<file path="src/rtl/wb_arbiter_pkg.sv">
// Shared widths, source ids and defaults for the register-file write-port arbiter.
package wb_arbiter_pkg;

    localparam int WORD_LEN         = 32;
    localparam int REGADDR_LEN      = 5;
    localparam int STARVE_LIMIT_DEF = 4;
    localparam int STARVE_CNT_W     = 4;

    typedef enum logic {
        SRC_PIPE = 1'b0,
        SRC_LONG = 1'b1
    } src_e;

endpackage

</file>
<file path="src/rtl/wb_slot.sv">
// One-entry writeback holding buffer: accepts when empty or being drained,
// drops writes to register 0, clears on grant unless refilled in the same cycle.
module wb_slot
    import wb_arbiter_pkg::*;
#(
    parameter int W = WORD_LEN,
    parameter int A = REGADDR_LEN
) (
    input  logic         clk,
    input  logic         rst,
    input  logic         in_valid_i,
    input  logic [A-1:0] in_reg_i,
    input  logic [W-1:0] in_data_i,
    input  logic         grant_i,
    output logic         ready_o,
    output logic         full_o,
    output logic [A-1:0] reg_o,
    output logic [W-1:0] data_o
);

    logic         full_q, full_d;
    logic [A-1:0] reg_q,  reg_d;
    logic [W-1:0] data_q, data_d;
    logic         ready_s;
    logic         load_s;

    // Ready depends only on held state and the grant, never on in_valid_i.
    always_comb begin
        ready_s = ~rst & (~full_q | grant_i);
        load_s  = in_valid_i & ready_s & (in_reg_i != '0);
        full_d  = full_q;
        reg_d   = reg_q;
        data_d  = data_q;
        if (load_s) begin
            full_d = 1'b1;
            reg_d  = in_reg_i;
            data_d = in_data_i;
        end else if (grant_i) begin
            full_d = 1'b0;
        end else begin
            full_d = full_q;
        end
    end

    // Buffer state registers.
    always_ff @(posedge clk) begin
        if (rst) begin
            full_q <= 1'b0;
            reg_q  <= '0;
            data_q <= '0;
        end else begin
            full_q <= full_d;
            reg_q  <= reg_d;
            data_q <= data_d;
        end
    end

    assign ready_o = ready_s;
    assign full_o  = full_q;
    assign reg_o   = reg_q;
    assign data_o  = data_q;

endmodule

</file>
<file path="src/rtl/wb_arbiter.sv">
// Shares the register-file write port between the pipeline writeback and the
// long-latency unit: fixed priority to the pipeline with a starvation guard.
module wb_arbiter
    import wb_arbiter_pkg::*;
#(
    parameter int W            = WORD_LEN,
    parameter int A            = REGADDR_LEN,
    parameter int STARVE_LIMIT = STARVE_LIMIT_DEF
) (
    input  logic         clk,
    input  logic         rst,
    input  logic         s0_valid,
    input  logic [A-1:0] s0_reg,
    input  logic [W-1:0] s0_data,
    output logic         s0_ready,
    input  logic         s1_valid,
    input  logic [A-1:0] s1_reg,
    input  logic [W-1:0] s1_data,
    output logic         s1_ready,
    output logic         rf_w,
    output logic [A-1:0] rf_wreg,
    output logic [W-1:0] rf_wdata,
    input  logic [A-1:0] q_reg,
    output logic         q_hit
);

    localparam logic [STARVE_CNT_W-1:0] LIMIT = STARVE_CNT_W'(STARVE_LIMIT);

    logic                    full0_s, full1_s;
    logic [A-1:0]            reg0_s,  reg1_s;
    logic [W-1:0]            data0_s, data1_s;
    logic                    grant0_s, grant1_s;
    src_e                    grant_src_s;
    logic [STARVE_CNT_W-1:0] starve_cnt_q, starve_cnt_d;

    wb_slot #(.W(W), .A(A)) u_slot0 (
        .clk        (clk),
        .rst        (rst),
        .in_valid_i (s0_valid),
        .in_reg_i   (s0_reg),
        .in_data_i  (s0_data),
        .grant_i    (grant0_s),
        .ready_o    (s0_ready),
        .full_o     (full0_s),
        .reg_o      (reg0_s),
        .data_o     (data0_s)
    );

    wb_slot #(.W(W), .A(A)) u_slot1 (
        .clk        (clk),
        .rst        (rst),
        .in_valid_i (s1_valid),
        .in_reg_i   (s1_reg),
        .in_data_i  (s1_data),
        .grant_i    (grant1_s),
        .ready_o    (s1_ready),
        .full_o     (full1_s),
        .reg_o      (reg1_s),
        .data_o     (data1_s)
    );

    // Grant selection, port drive and starvation counter next state.
    always_comb begin
        grant1_s     = full1_s & (~full0_s | (starve_cnt_q == LIMIT));
        grant0_s     = full0_s & ~grant1_s;
        grant_src_s  = grant1_s ? SRC_LONG : SRC_PIPE;
        rf_w         = 1'b0;
        rf_wreg      = '0;
        rf_wdata     = '0;
        starve_cnt_d = starve_cnt_q;
        if (!rst && (grant0_s || grant1_s)) begin
            rf_w     = 1'b1;
            rf_wreg  = (grant_src_s == SRC_LONG) ? reg1_s  : reg0_s;
            rf_wdata = (grant_src_s == SRC_LONG) ? data1_s : data0_s;
        end else begin
            rf_w     = 1'b0;
        end
        if (grant1_s || !full1_s) begin
            starve_cnt_d = '0;
        end else if (grant0_s && starve_cnt_q != LIMIT) begin
            starve_cnt_d = starve_cnt_q + STARVE_CNT_W'(1);
        end else begin
            starve_cnt_d = starve_cnt_q;
        end
    end

    // Starvation counter register.
    always_ff @(posedge clk) begin
        if (rst) begin
            starve_cnt_q <= '0;
        end else begin
            starve_cnt_q <= starve_cnt_d;
        end
    end

    // Pending-write lookup for decode; register 0 never reports a hit.
    always_comb begin
        q_hit = 1'b0;
        if (!rst && q_reg != '0) begin
            q_hit = (full0_s & (reg0_s == q_reg)) | (full1_s & (reg1_s == q_reg));
        end else begin
            q_hit = 1'b0;
        end
    end

endmodule

</file>
<file path="config.mk">
export PLATFORM = ihp-sg13g2
export DESIGN_NAME = wb_arbiter
export DESIGN_NICKNAME = d
export VERILOG_FILES = /design/src/rtl/wb_arbiter_pkg.sv /design/src/rtl/wb_slot.sv /design/src/rtl/wb_arbiter.sv
export SDC_FILE = /design/constraint.sdc
export NUM_CORES = 1
export LEC_CHECK = 0
export ABC_AREA = 1
export BUFFER_PORTS_ARGS = -buffer_cell sg13g2_buf_4
export CORE_MARGIN = 17
export CORE_UTILIZATION = 59
export CTS_CLUSTER_SIZE = 6
export DETAILED_ROUTE_END_ITERATION = 10
export HOLD_SLACK_MARGIN = 0.03
export PLACE_DENSITY = 0.88
export SYNTH_ARGS = -nofsm -noshare
export SYNTH_HDL_FRONTEND = slang
export SYNTH_SLANG_ARGS = --single-unit
</file>
<file path="constraint.sdc">
create_clock -name clk -period 3.2 [get_ports clk]
set_input_delay 0.8 -clock clk [delete_from_list [all_inputs] [get_ports clk]]
set_output_delay 0.8 -clock clk [all_outputs]
set_load 0.03 [all_outputs]
</file>
======== After elaboration in Yosys (flattened, before gate mapping) ========
Cells that the tools add are included.
operators by class
  muxes and demuxes ....................... 11
  $add $sub $neg .......................... 1
  div/mod/pow operators ................... 0
  order comparisons ....................... 0
  shift-type cells ........................ 0
  bitwise gates (word level) .............. 18
  multipliers ............................. 0
  reductions and logical operators ........ 13
  equality and inequality tests ........... 4
operator list
  cell                                                                     count
  32-bit 2-to-1 mux                                                        2
  5-bit nonzero test                                                       3
  1-bit AND                                                                10
  5-bit equality test                                                      2
  5-bit 2-to-1 mux                                                         2
  1-bit 2-to-1 mux                                                         7
  4-bit by 1-bit adder with 4-bit output, second input constant            1
  4-bit by 3-bit equality test with 1-bit output, second input constant    1
  4-bit by 3-bit inequality test with 1-bit output, second input constant  1
  1-bit NOT                                                                4
  1-bit OR                                                                 4
  2-bit nonzero test                                                       2
  1-bit logical AND                                                        3
  1-bit logical NOT                                                        2
  1-bit logical OR                                                         2
  2-bit OR reduction                                                       1
word-level totals
  bits in writable memories ............... 0
  bits in read-only memories .............. 0
  output and inout bits ................... 41
  memories kept ........................... 0
  logic and storage cells ................. 54
  register bits ........................... 80
  input port bits ......................... 83
  bits in latches ......................... 0

======== Depth between registers and ports, before layout ========
Gate-level depths: netlist (run 1).
  depth after elaboration ................. 10
  gate-level depth with buffers ........... 10
  mapped depth without buffers ............ 8

======== Cells and area by module ========
A second synthesis (run 1) with hierarchy kept.
unflattened totals
  cell total of the unflattened synthesis .. 750
  area, all modules ....................... 9913.9 µm²
modules (own cells, without submodules)
  module      times used  cells an instance  area an instance (µm²)  sequential area each (µm²)
  wb_slot     2           246                3741.3                  1861.6
  wb_arbiter  1           258                2431.3                  196.0

======== Worst setup path after synthesis (run 1) ========
No wires, ideal clock.
  path kind ............................... input port to output port
  start ................................... in rst
  end ..................................... out rf_wdata[22]
  arrival ................................. 1.494 ns
  data required time ...................... 2.400 ns
  buffers on the path ..................... 2
  stages .................................. 5
  path slack .............................. 0.906 ns
  cells stage by stage .................... buf_4 > a21oi_1 > buf_1 > o21ai_1 > a21oi_1
on the way
  word-level cells in the longest chain between the ends .. 3
RTL lines
  what                line              RTL
  start: declaration  wb_arbiter.sv:11  input logic rst,
  1-bit logical NOT   wb_arbiter.sv:71  if (!rst && (grant0_s || grant1_s)) begin
  1-bit logical AND   wb_arbiter.sv:71
  32-bit 2-to-1 mux   wb_arbiter.sv:71
  end: declaration    wb_arbiter.sv:22  output logic [W-1:0] rf_wdata,
No other way between the ends.

======== Final worst setup path (run 1) ========
  start ................................... in rst
  end ..................................... out rf_wdata[13]
Same word-level chain as after synthesis.

==> results of run 1 <==
-- synth_stat cells, drive strengths merged --
cell    number  area (um^2)
xnor2        4         58.1
a21oi       46          417
and2         1         9.07
xor2         4         58.1
dfrbpq      80         3920
nand3       40          363
nor3         7         63.5
nand4        4         43.5
or4          1         14.5
tiehi        1         7.26
buf         36          695
nor2        83          729
nor2b        3         27.2
o21ai       40          363
inv         47          274
nand2      152         1350
-- worst max-delay path, cell delays in order --
cell	delay, ns
buf_4	0.07
a21oi_1	0.10
buf_1	0.21
buf_1	0.22
o21ai_1	0.07
a21oi_1	0.11
buf_4	0.14
-- path summary, 6_finish.rpt --
check	start	endpoint	slack [ns]	depth (start not counted)
max	rst	rf_wdata[13]	0.67	7
min	u_slot0.data_o[17]	u_slot0.data_o[17]	0.29	2
max reg2reg	starve_cnt_q[0]	u_slot0.data_o[30]	1.57	8
min reg2reg	u_slot0.data_o[17]	u_slot0.data_o[17]	0.29	2
-- power groups by stage --
stage	Sequential, mW	Clock [mW]	Combinational (mW)
final	1.45	0.629	0.279
after global routing	1.45	0.681	0.308
after CTS	1.45	0.639	0.278
after detailed placement	1.46	0	0.276
after global placement	1.46	0	0.267
after floorplan	1.45	0	0.189
-- flip-flops by register name, indices dropped and copies added (netlist names) --
register	flops
u_slot0.data_o	32
u_slot1.data_o	32
u_slot0.reg_o	5
u_slot1.reg_o	5
starve_cnt_q	4
u_slot0.full_o	1
u_slot1.full_o	1
-- area by class of cell --
cell class / instances / area [um^2]
multi-input combinational: 385 / 3500
clock buffer: 17 / 392
fill: 583 / 3050
timing repair buffer: 177 / 2180
sequential: 80 / 3920
tie: 80 / 581
inverter: 47 / 274
-- layer usage --
layer | track usage (%) | wire [um]
Metal2 | 27.4 | 9690
Metal5 | 0 | 0
Metal3 | 14.0 | 6650
Metal4 | 0.175 | 485
-- cell families after synthesis --
logic type / Yosys count
buffers and inverters: 83
and+or+nand+nor: 291
xor gates and xnor gates: 8
other: 1
DFF: 80
AOI/OAI and AO/OA: 86
-- through the flow --
| stage | setup WS (ns) | std cells | hold WS, ns | power [mW] | instance area, um^2 |
|---|---|---|---|---|---|
| 3_5_place_dp | 0.706 | 769 | 0.285 | 1.74 | 10400 |
| 5_1_grt | 0.536 | 786 | 0.314 | 2.44 | 10800 |
| 6_report | 0.672 | 786 | 0.295 | 2.36 | 10800 |
| 3_3_place_gp | 0.770 | 769 | 0.282 | 1.73 | 10400 |
| 4_1_cts | 0.677 | 786 | 0.295 | 2.37 | 10800 |
| 2_1_floorplan | 0.906 | 628 | 0.269 | 1.64 | 8960 |
==> results_dict.tcl, run 1 <==
set metrics [dict create \
    slew-limit-headroom_pct 90.5 \
    post_cts_resize_count 0 \
    cts_setup_buffers 0 \
    ys_warn_count 1 \
    pwr-share-comb_pct 11.8 \
    cts_buffers 17 \
    grt_pass1_vias 4134 \
    hold_path_class "register to register" \
    drtPass1Iterations 4 \
    fin_util_pct 78.0 \
    rsz0062_at_grt "false" \
    status "finished, violations left" \
    grt_max_degree 17 \
    synth_comb_area_leader "simple AND/OR/NAND/NOR gates" \
    critPathRequiredTime_ns 2.40 \
    hold_buffers 0 \
    final_common_cell "buf_4" \
    ys_seq_area_share_pct 46.7 \
    fin_nets 871 \
    pwr-share-clk_pct 26.7 \
    cts_tree "done" \
    setup-violations-final 0 \
    start_util_pct 60.4 \
    fp.dieW_um 153 \
    final_max_slew_viol_count 0 \
    power_density_mw_per_mm2 217 \
    clock_skew_ns 0.00357 \
    cts.sinks 80 \
    clock_latency_ns 0.33 \
    fmax_mhz 396 \
    grt_pass1_wl_um 26800 \
    netlist_area_mm2 0.00839 \
    die_h_um 153 \
    antenna_found_initial 0 \
    drv_fanout 1 \
    power.internal_mw 1.93 \
    dieArea_mm2 0.0235 \
    diodes 0 \
    drc 0 \
    maxCapViolations 0 \
    seqPwrFrac_pct 61.5 \
    cts-root-buf "buf_4" \
    synth-seq-cells 80 \
    cts.clk_slew.worst_paths_ns 0.03 \
    via_count 4044 \
    violations "max-fanout violations" \
    synthSimpleGateAreaFrac_pct 31.0 \
    postSynthAreaPerCell_um2 15.3 \
    ant_nets 0 \
    first_iter_violations 230 \
    htree_levels 4 \
    period_share_pct 79.0 \
    port_buffers 123 \
    power.switching_mw 0.429 \
    cts_buffer_depth 2 \
    hold_violations 0 \
    setup_tns_ns 0 \
    critPathCaptureType "primary output" \
    synth-xor-area-share_pct 1.38 \
    synth_mux_area_share_pct 0 \
    ys_types 24 \
    row_count 31 \
    cp_max_fo 8 \
    routed_wl_um 16800 \
    n_tap_cell 0 \
    io-pin-count 124 \
    syn_inst 549 \
    layout_min_cycle_time_ns 2.53 \
    synth-compound-area-share_pct 9.30 \
    vias_per_cell 5.15 \
    start_kind "input port" \
    dp_hpwl_um 13800 \
    arrival_ns 1.73 \
    area_growth_pct 29.2 \
    drive_above_1_share_pct 31.4 \
    final_cell_mix "buf_4 (124), nand2_1 (84), dfrbpq_1 (80), tiehi (80), nand2_2 (68)" \
    grt.total_usage_pct 10.0 \
    core_mm2 0.0139 \
    p_leak_nw 277 \
    p_sw_share_pct 18.2 \
    irDropWorstVdd_mv 5.15 \
    overflow 0 \
    worstSetupPathType "input port to primary output" \
    tightest_slew_ns 0.238 \
    wl_per_cell_um 21.4 \
    place_congestion 0.535 \
]
No activity file was read; power rests on OpenSTA's default activity.
==> run 2, diff against run 1 <==
--- a/config.mk
+++ b/config.mk
@@ -8,11 +8,11 @@
 export ABC_AREA = 1
 export BUFFER_PORTS_ARGS = -buffer_cell sg13g2_buf_4
 export CORE_MARGIN = 17
-export CORE_UTILIZATION = 59
+export CORE_UTILIZATION = 50
 export CTS_CLUSTER_SIZE = 6
 export DETAILED_ROUTE_END_ITERATION = 10
 export HOLD_SLACK_MARGIN = 0.03
-export PLACE_DENSITY = 0.88
+export PLACE_DENSITY = 0.79
 export SYNTH_ARGS = -nofsm -noshare
 export SYNTH_HDL_FRONTEND = slang
 export SYNTH_SLANG_ARGS = --single-unit
==> constraint.sdc (replaced) <==
create_clock -name clk -period 2.3 [get_ports clk]
set_input_delay 0.575 -clock clk [delete_from_list [all_inputs] [get_ports clk]]
set_output_delay 0.575 -clock clk [all_outputs]
set_load 0.03 [all_outputs]
==> run 2 against run 1 <==
  * The flow still finishes with violations (max-fanout violations)
  * Count of clock-buffer cells in the layout unchanged
  * First-iteration DRC count decreased by 18%
  * Combinational power is 39% higher
  * Setup slack got worse by 0.51 ns
  * Total power up 39%
  * Utilization shrank 11 points
  * Cell count shrank 0.25%
  * Register-to-register slack worse by 0.69 ns
  * Non-clock buffer count is 2 lower
  * Largest power group unchanged
==> results_dict.tcl, run 2 (same netlist as run 1, synthesis figures left out) <==
set metrics [dict create \
    hold_violations 0 \
    grt_max_degree 17 \
    crit_start "starve_cnt_q[2]" \
    htree_levels 4 \
    layoutNonFillerInstCount 784 \
    violations "max-fanout violations" \
    grt_pass1_wl_um 26800 \
    setup_tns_ns 0 \
    cts.clk_slew.worst_paths_ns 0.03 \
    routed_wl_um 16700 \
    row_count 33 \
    vias_per_cell 5.01 \
    worstSetupPathType "register to primary output" \
    diodes 0 \
    drc 0 \
    start_util_pct 52.1 \
    rsz0062_at_grt "false" \
    r2r_start "starve_cnt_q[0]" \
    metal3_length_um 6890 \
    cts_buffers 17 \
    cts-root-buf "buf_4" \
    dp_hpwl_um 13800 \
    drv_fanout 1 \
    antenna_found_initial 0 \
    irDropWorstVdd_mv 3.68 \
    cts.sinks 80 \
    wl_metal4_um 256 \
    clock_latency_ns 0.34 \
    overflow 0 \
    metal2_length_um 9590 \
    grt.total_usage_pct 8.73 \
    port_buffers 123 \
    final_max_slew_viol_count 0 \
    ant_nets 0 \
    cts_buffer_depth 2 \
    n_tap_cell 0 \
    clock_skew_ns 0.00680 \
    slew-limit-headroom_pct 88.2 \
    cp_max_fo 8 \
    area_growth_pct 29.2 \
    ff2ff_path_depth 7 \
    dpl.cell_count 767 \
    place_congestion 0.523 \
    whs_path_depth 2 \
    via_count 3924 \
    maxCapViolations 0 \
    drtPass1Iterations 4 \
    arrival_ns 1.56 \
    tightest_slew_ns 0.296 \
    p_leak_nw 397 \
    fp.dieW_um 164 \
    cts_tree "done" \
    io-pin-count 124 \
    setup-violations-final 0 \
    grt_pass1_vias 4235 \
    critPathRequiredTime_ns 1.73 \
    core_mm2 0.0161 \
    power_density_mw_per_mm2 303 \
    drive_above_1_share_pct 32.3 \
    cts_setup_buffers 0 \
    layout_min_cycle_time_ns 2.14 \
    final_common_cell "buf_4" \
    first_iter_violations 188 \
    period_share_pct 92.9 \
    fmax_mhz 468 \
    dieArea_mm2 0.0267 \
    min_from "u_slot0.data_o[6]" \
    die_h_um 164 \
    status "finished, violations left" \
    start_kind "register" \
    hold_path_class "register to register" \
    wl_per_cell_um 21.3 \
    final_cell_mix "buf_4 (125), nand2_1 (84), dfrbpq_1 (80), tiehi (80), nand2_2 (68)" \
    critPathCaptureType "primary output" \
    fin_nets 869 \
]
==> run 2: stage by stage <==
stage	utilization [%]	total power, mW	setup slack, ns	instance area [um^2]	hold WS, ns
floorplan	-	2.29	0.456	8960	0.269
global placement	64.9	2.41	0.356	10400	0.283
detailed placement	64.9	2.42	0.314	10400	0.287
CTS	67.3	3.30	0.0887	10800	0.296
global route	67.3	3.40	0.00435	10800	0.312
finish	67.3	3.28	0.164	10800	0.294
==> run 2: critical path, stage by stage (launching register included) <==
cell	delay, ns
dfrbpq_1	0.21
inv_4	0.03
nor2_2	0.06
nand2_2	0.05
nand2_1	0.05
nand2_2	0.10
inv_4	0.08
buf_2	0.14
buf_1	0.19
o21ai_1	0.10
a21oi_1	0.09
buf_4	0.13
==> run 2: per-layer routing <==
layer	vias up	share of wire, %	global-route usage (%)
Metal1	2191	-	-
Metal2	1683	57	22.7
Metal4	2	1.5	0.0512
Metal5	-	0.012	0
Metal3	48	41	13.2
==> run 2: timing repair <==
action,4_1_cts,5_1_grt
gates resized for setup,0,2
setup endpoints to repair,0,7
hold buffers,0,0
==> run 2: cell type report <==
| type | count | area (um^2) |
|---|---|---|
| sequential | 80 | 3920 |
| fill | 853 | 5270 |
| clock buffer | 17 | 392 |
| tie | 80 | 581 |
| inverter | 47 | 274 |
| multi-input combinational | 385 | 3500 |
| timing repair buffer | 175 | 2180 |
==> run 2: worst paths after layout <==
kind | endpoint | slack, ns
worst min-delay path | u_slot0.data_o[6] | 0.29
worst min register to register | u_slot0.data_o[6] | 0.29
worst max register to register | u_slot0.data_o[21] | 0.88
worst max-delay path | rf_wdata[22] | 0.16
==> run 2: power by group <==
group,internal [mW],switching [mW],total (mW)
sequential,1.99,0.0271,2.01
clock,0.524,0.356,0.881
combinational,0.171,0.217,0.388
==> run 3, diff against run 2 <==
==> constraint.sdc (replaced) <==
create_clock -name clk -period 2.3 [get_ports clk]
set_input_delay 0.115 -clock clk [delete_from_list [all_inputs] [get_ports clk]]
set_output_delay 0.115 -clock clk [all_outputs]
set_load 0.03 [all_outputs]
==> run 3 against run 2 <==
  * The run still ends with max-fanout violations unresolved
  * First-iteration DRC count is 45% higher
  * Count of clock-buffer cells in the layout stayed put
  * Final area is 11% higher
  * Total power is 2.4% higher
  * Clock skew is 0.0016 ns lower
  * Wire length is 9.8% higher
  * Critical path type unchanged
  * Critical endpoint is now rf_wdata[21]
  * Highest routed layer is now Metal4
==> results_dict.tcl, run 3 (same netlist as run 1, synthesis figures left out) <==
set metrics [dict create \
    vias_per_cell 5.01 \
    slew-limit-headroom_pct 86.1 \
    overflow 0 \
    first_iter_violations 273 \
    routed_wl_um 18400 \
    cts_buffers 17 \
    via_count 4292 \
    cts.clk_slew.worst_paths_ns 0.03 \
    setup-violations-final 0 \
    min_from "s1_valid" \
    fmax_mhz 536 \
    p_leak_nw 362 \
    cpPeakStageDelay_ns 0.21 \
    worstSetupPathType "register to primary output" \
    stdcell_area_mm2 0.0120 \
    maxCapViolations 0 \
    hold_violations 0 \
    fin_nets 942 \
    core_mm2 0.0161 \
    cts_setup_buffers 0 \
    start_kind "register" \
    final_max_slew_viol_count 0 \
    fill_cells 724 \
    antenna_found_initial 0 \
    n_tap_cell 0 \
    tightest_slew_ns 0.350 \
    layout_min_cycle_time_ns 1.87 \
    cts_tree "done" \
    status "finished, violations left" \
    dpl-instance-area_mm2 0.0104 \
    multiInputGateArea_mm2 0.00350 \
    area_growth_pct 43.3 \
    layoutNonFillerInstCount 857 \
    grt_pass1_wl_um 29400 \
    r2r_start "starve_cnt_q[2]" \
    clock_skew_ns 0.00520 \
    clock_latency_ns 0.33 \
    arrival_ns 1.75 \
    ff2ff_path_depth 9 \
    cts.sinks 80 \
    io-pin-count 124 \
    cts_buffer_depth 2 \
    post_cts_resize_count 0 \
    hold_path_class "input port to register" \
    setup_tns_ns 0 \
    hold_end "u_slot1.reg_o[3]" \
    seq_area_mm2 0.00392 \
    start_util_pct 52.1 \
    row_count 33 \
    drtPass1Iterations 4 \
    drv_fanout 1 \
    r2r_slack_ns 0.75 \
    crit_slowest_cell "dfrbpq_1" \
    crit_chain "inv_4 -> nor2_2 -> nand2_2 -> nand2_1 -> nand2_2 -> inv_4 -> buf_1 -> buf_1 -> buf_1 -> o21ai_1 -> a21oi_1 -> buf_4" \
    ant_nets 0 \
    fp.dieW_um 164 \
    final_common_cell "buf_4" \
    place_congestion 0.519 \
    htree_levels 4 \
    critPathRequiredTime_ns 2.18 \
    whs_path_depth 5 \
    grt_max_degree 17 \
    rsz0062_at_grt "false" \
    diodes 0 \
    drive_above_1_share_pct 28.9 \
    fin_total_pwr_mw 3.36 \
    violations "max-fanout violations" \
    irDropWorstVdd_mv 10.3 \
    cp_max_fo 8 \
    grt.total_usage_pct 9.68 \
    cts-root-buf "buf_4" \
    critPathCaptureType "primary output" \
    die_h_um 164 \
    wl_per_cell_um 21.4 \
    crit_path_frequent_cell "buf_1" \
    dp_hpwl_um 13800 \
    final_cell_mix "buf_4 (124), nand2_1 (84), dfrbpq_1 (80), tiehi (80), dlygate4sd3_1 (74)" \
    drc 0 \
    worstReg2RegEnd "u_slot1.reg_o[2]" \
    dieArea_mm2 0.0267 \
    grt_pass1_vias 4552 \
    power_density_mw_per_mm2 279 \
    port_buffers 123 \
    period_share_pct 81.2 \
    dpl.cell_count 766 \
]
==> run 3: power breakdown <==
group	switching, mW	internal [mW]
clock network	0.350	0.523
logic	0.235	0.236
registers	0.0278	1.99
total	0.613	2.75
==> run 3: layout make-up <==
| type | count | share of cell area [%] |
|---|---|---|
| clock buffer | 17 | 3.26 |
| inverter | 47 | 2.28 |
| multi-input combinational | 385 | 29.1 |
| sequential | 80 | 32.6 |
| tie | 80 | 4.83 |
| timing repair buffer | 248 | 28.0 |
==> run 3: timing repair <==
item                                    in CTS  in global routing
hold endpoints to repair                    74                  0
hold buffers                                74                  0
endpoints found under the setup margin       0                  0
==> run 3: worst max-delay path, delay by kind of cell (launching register included) <==
kind	cells	cell delay, ns
AND/OR/NAND/NOR	4	0.27
AO/OA/AOI/OAI	2	0.19
buffers and inverters	6	0.75
flip-flops	1	0.21
==> run 3: layer usage <==
layer	up-vias	wire, um	global-route usage (%)
Metal5	-	0	0
Metal4	0	784	0.273
Metal3	118	6880	13.0
Metal2	1833	10700	27.0
Metal1	2341	-	-
==> run 3: how the worst max path moves through the flow <==
stage	cells past startpoint	to	slack, ns	from
after floorplan	9	rf_wdata[22]	1.26	starve_cnt_q[2]
after global placement	7	rf_wdata[30]	0.83	u_slot0.full_o
after detailed placement	7	rf_wdata[11]	0.78	u_slot0.full_o
after CTS	7	rf_wdata[11]	0.43	u_slot0.full_o
after global routing	12	rf_wdata[16]	0.25	starve_cnt_q[2]
final	12	rf_wdata[21]	0.43	starve_cnt_q[2]
==> run 3: metrics by stage <==
step / util (%) / setup slack [ns] / hold WS [ns]
4_1_cts: 74.7 / 0.434 / 0.0618
6_report: 74.7 / 0.433 / 0.0823
3_3_place_gp: 64.7 / 0.825 / 0.264
3_5_place_dp: 64.7 / 0.783 / 0.271
5_1_grt: 74.7 / 0.247 / 0.0769
2_1_floorplan: - / 1.26 / 0.218
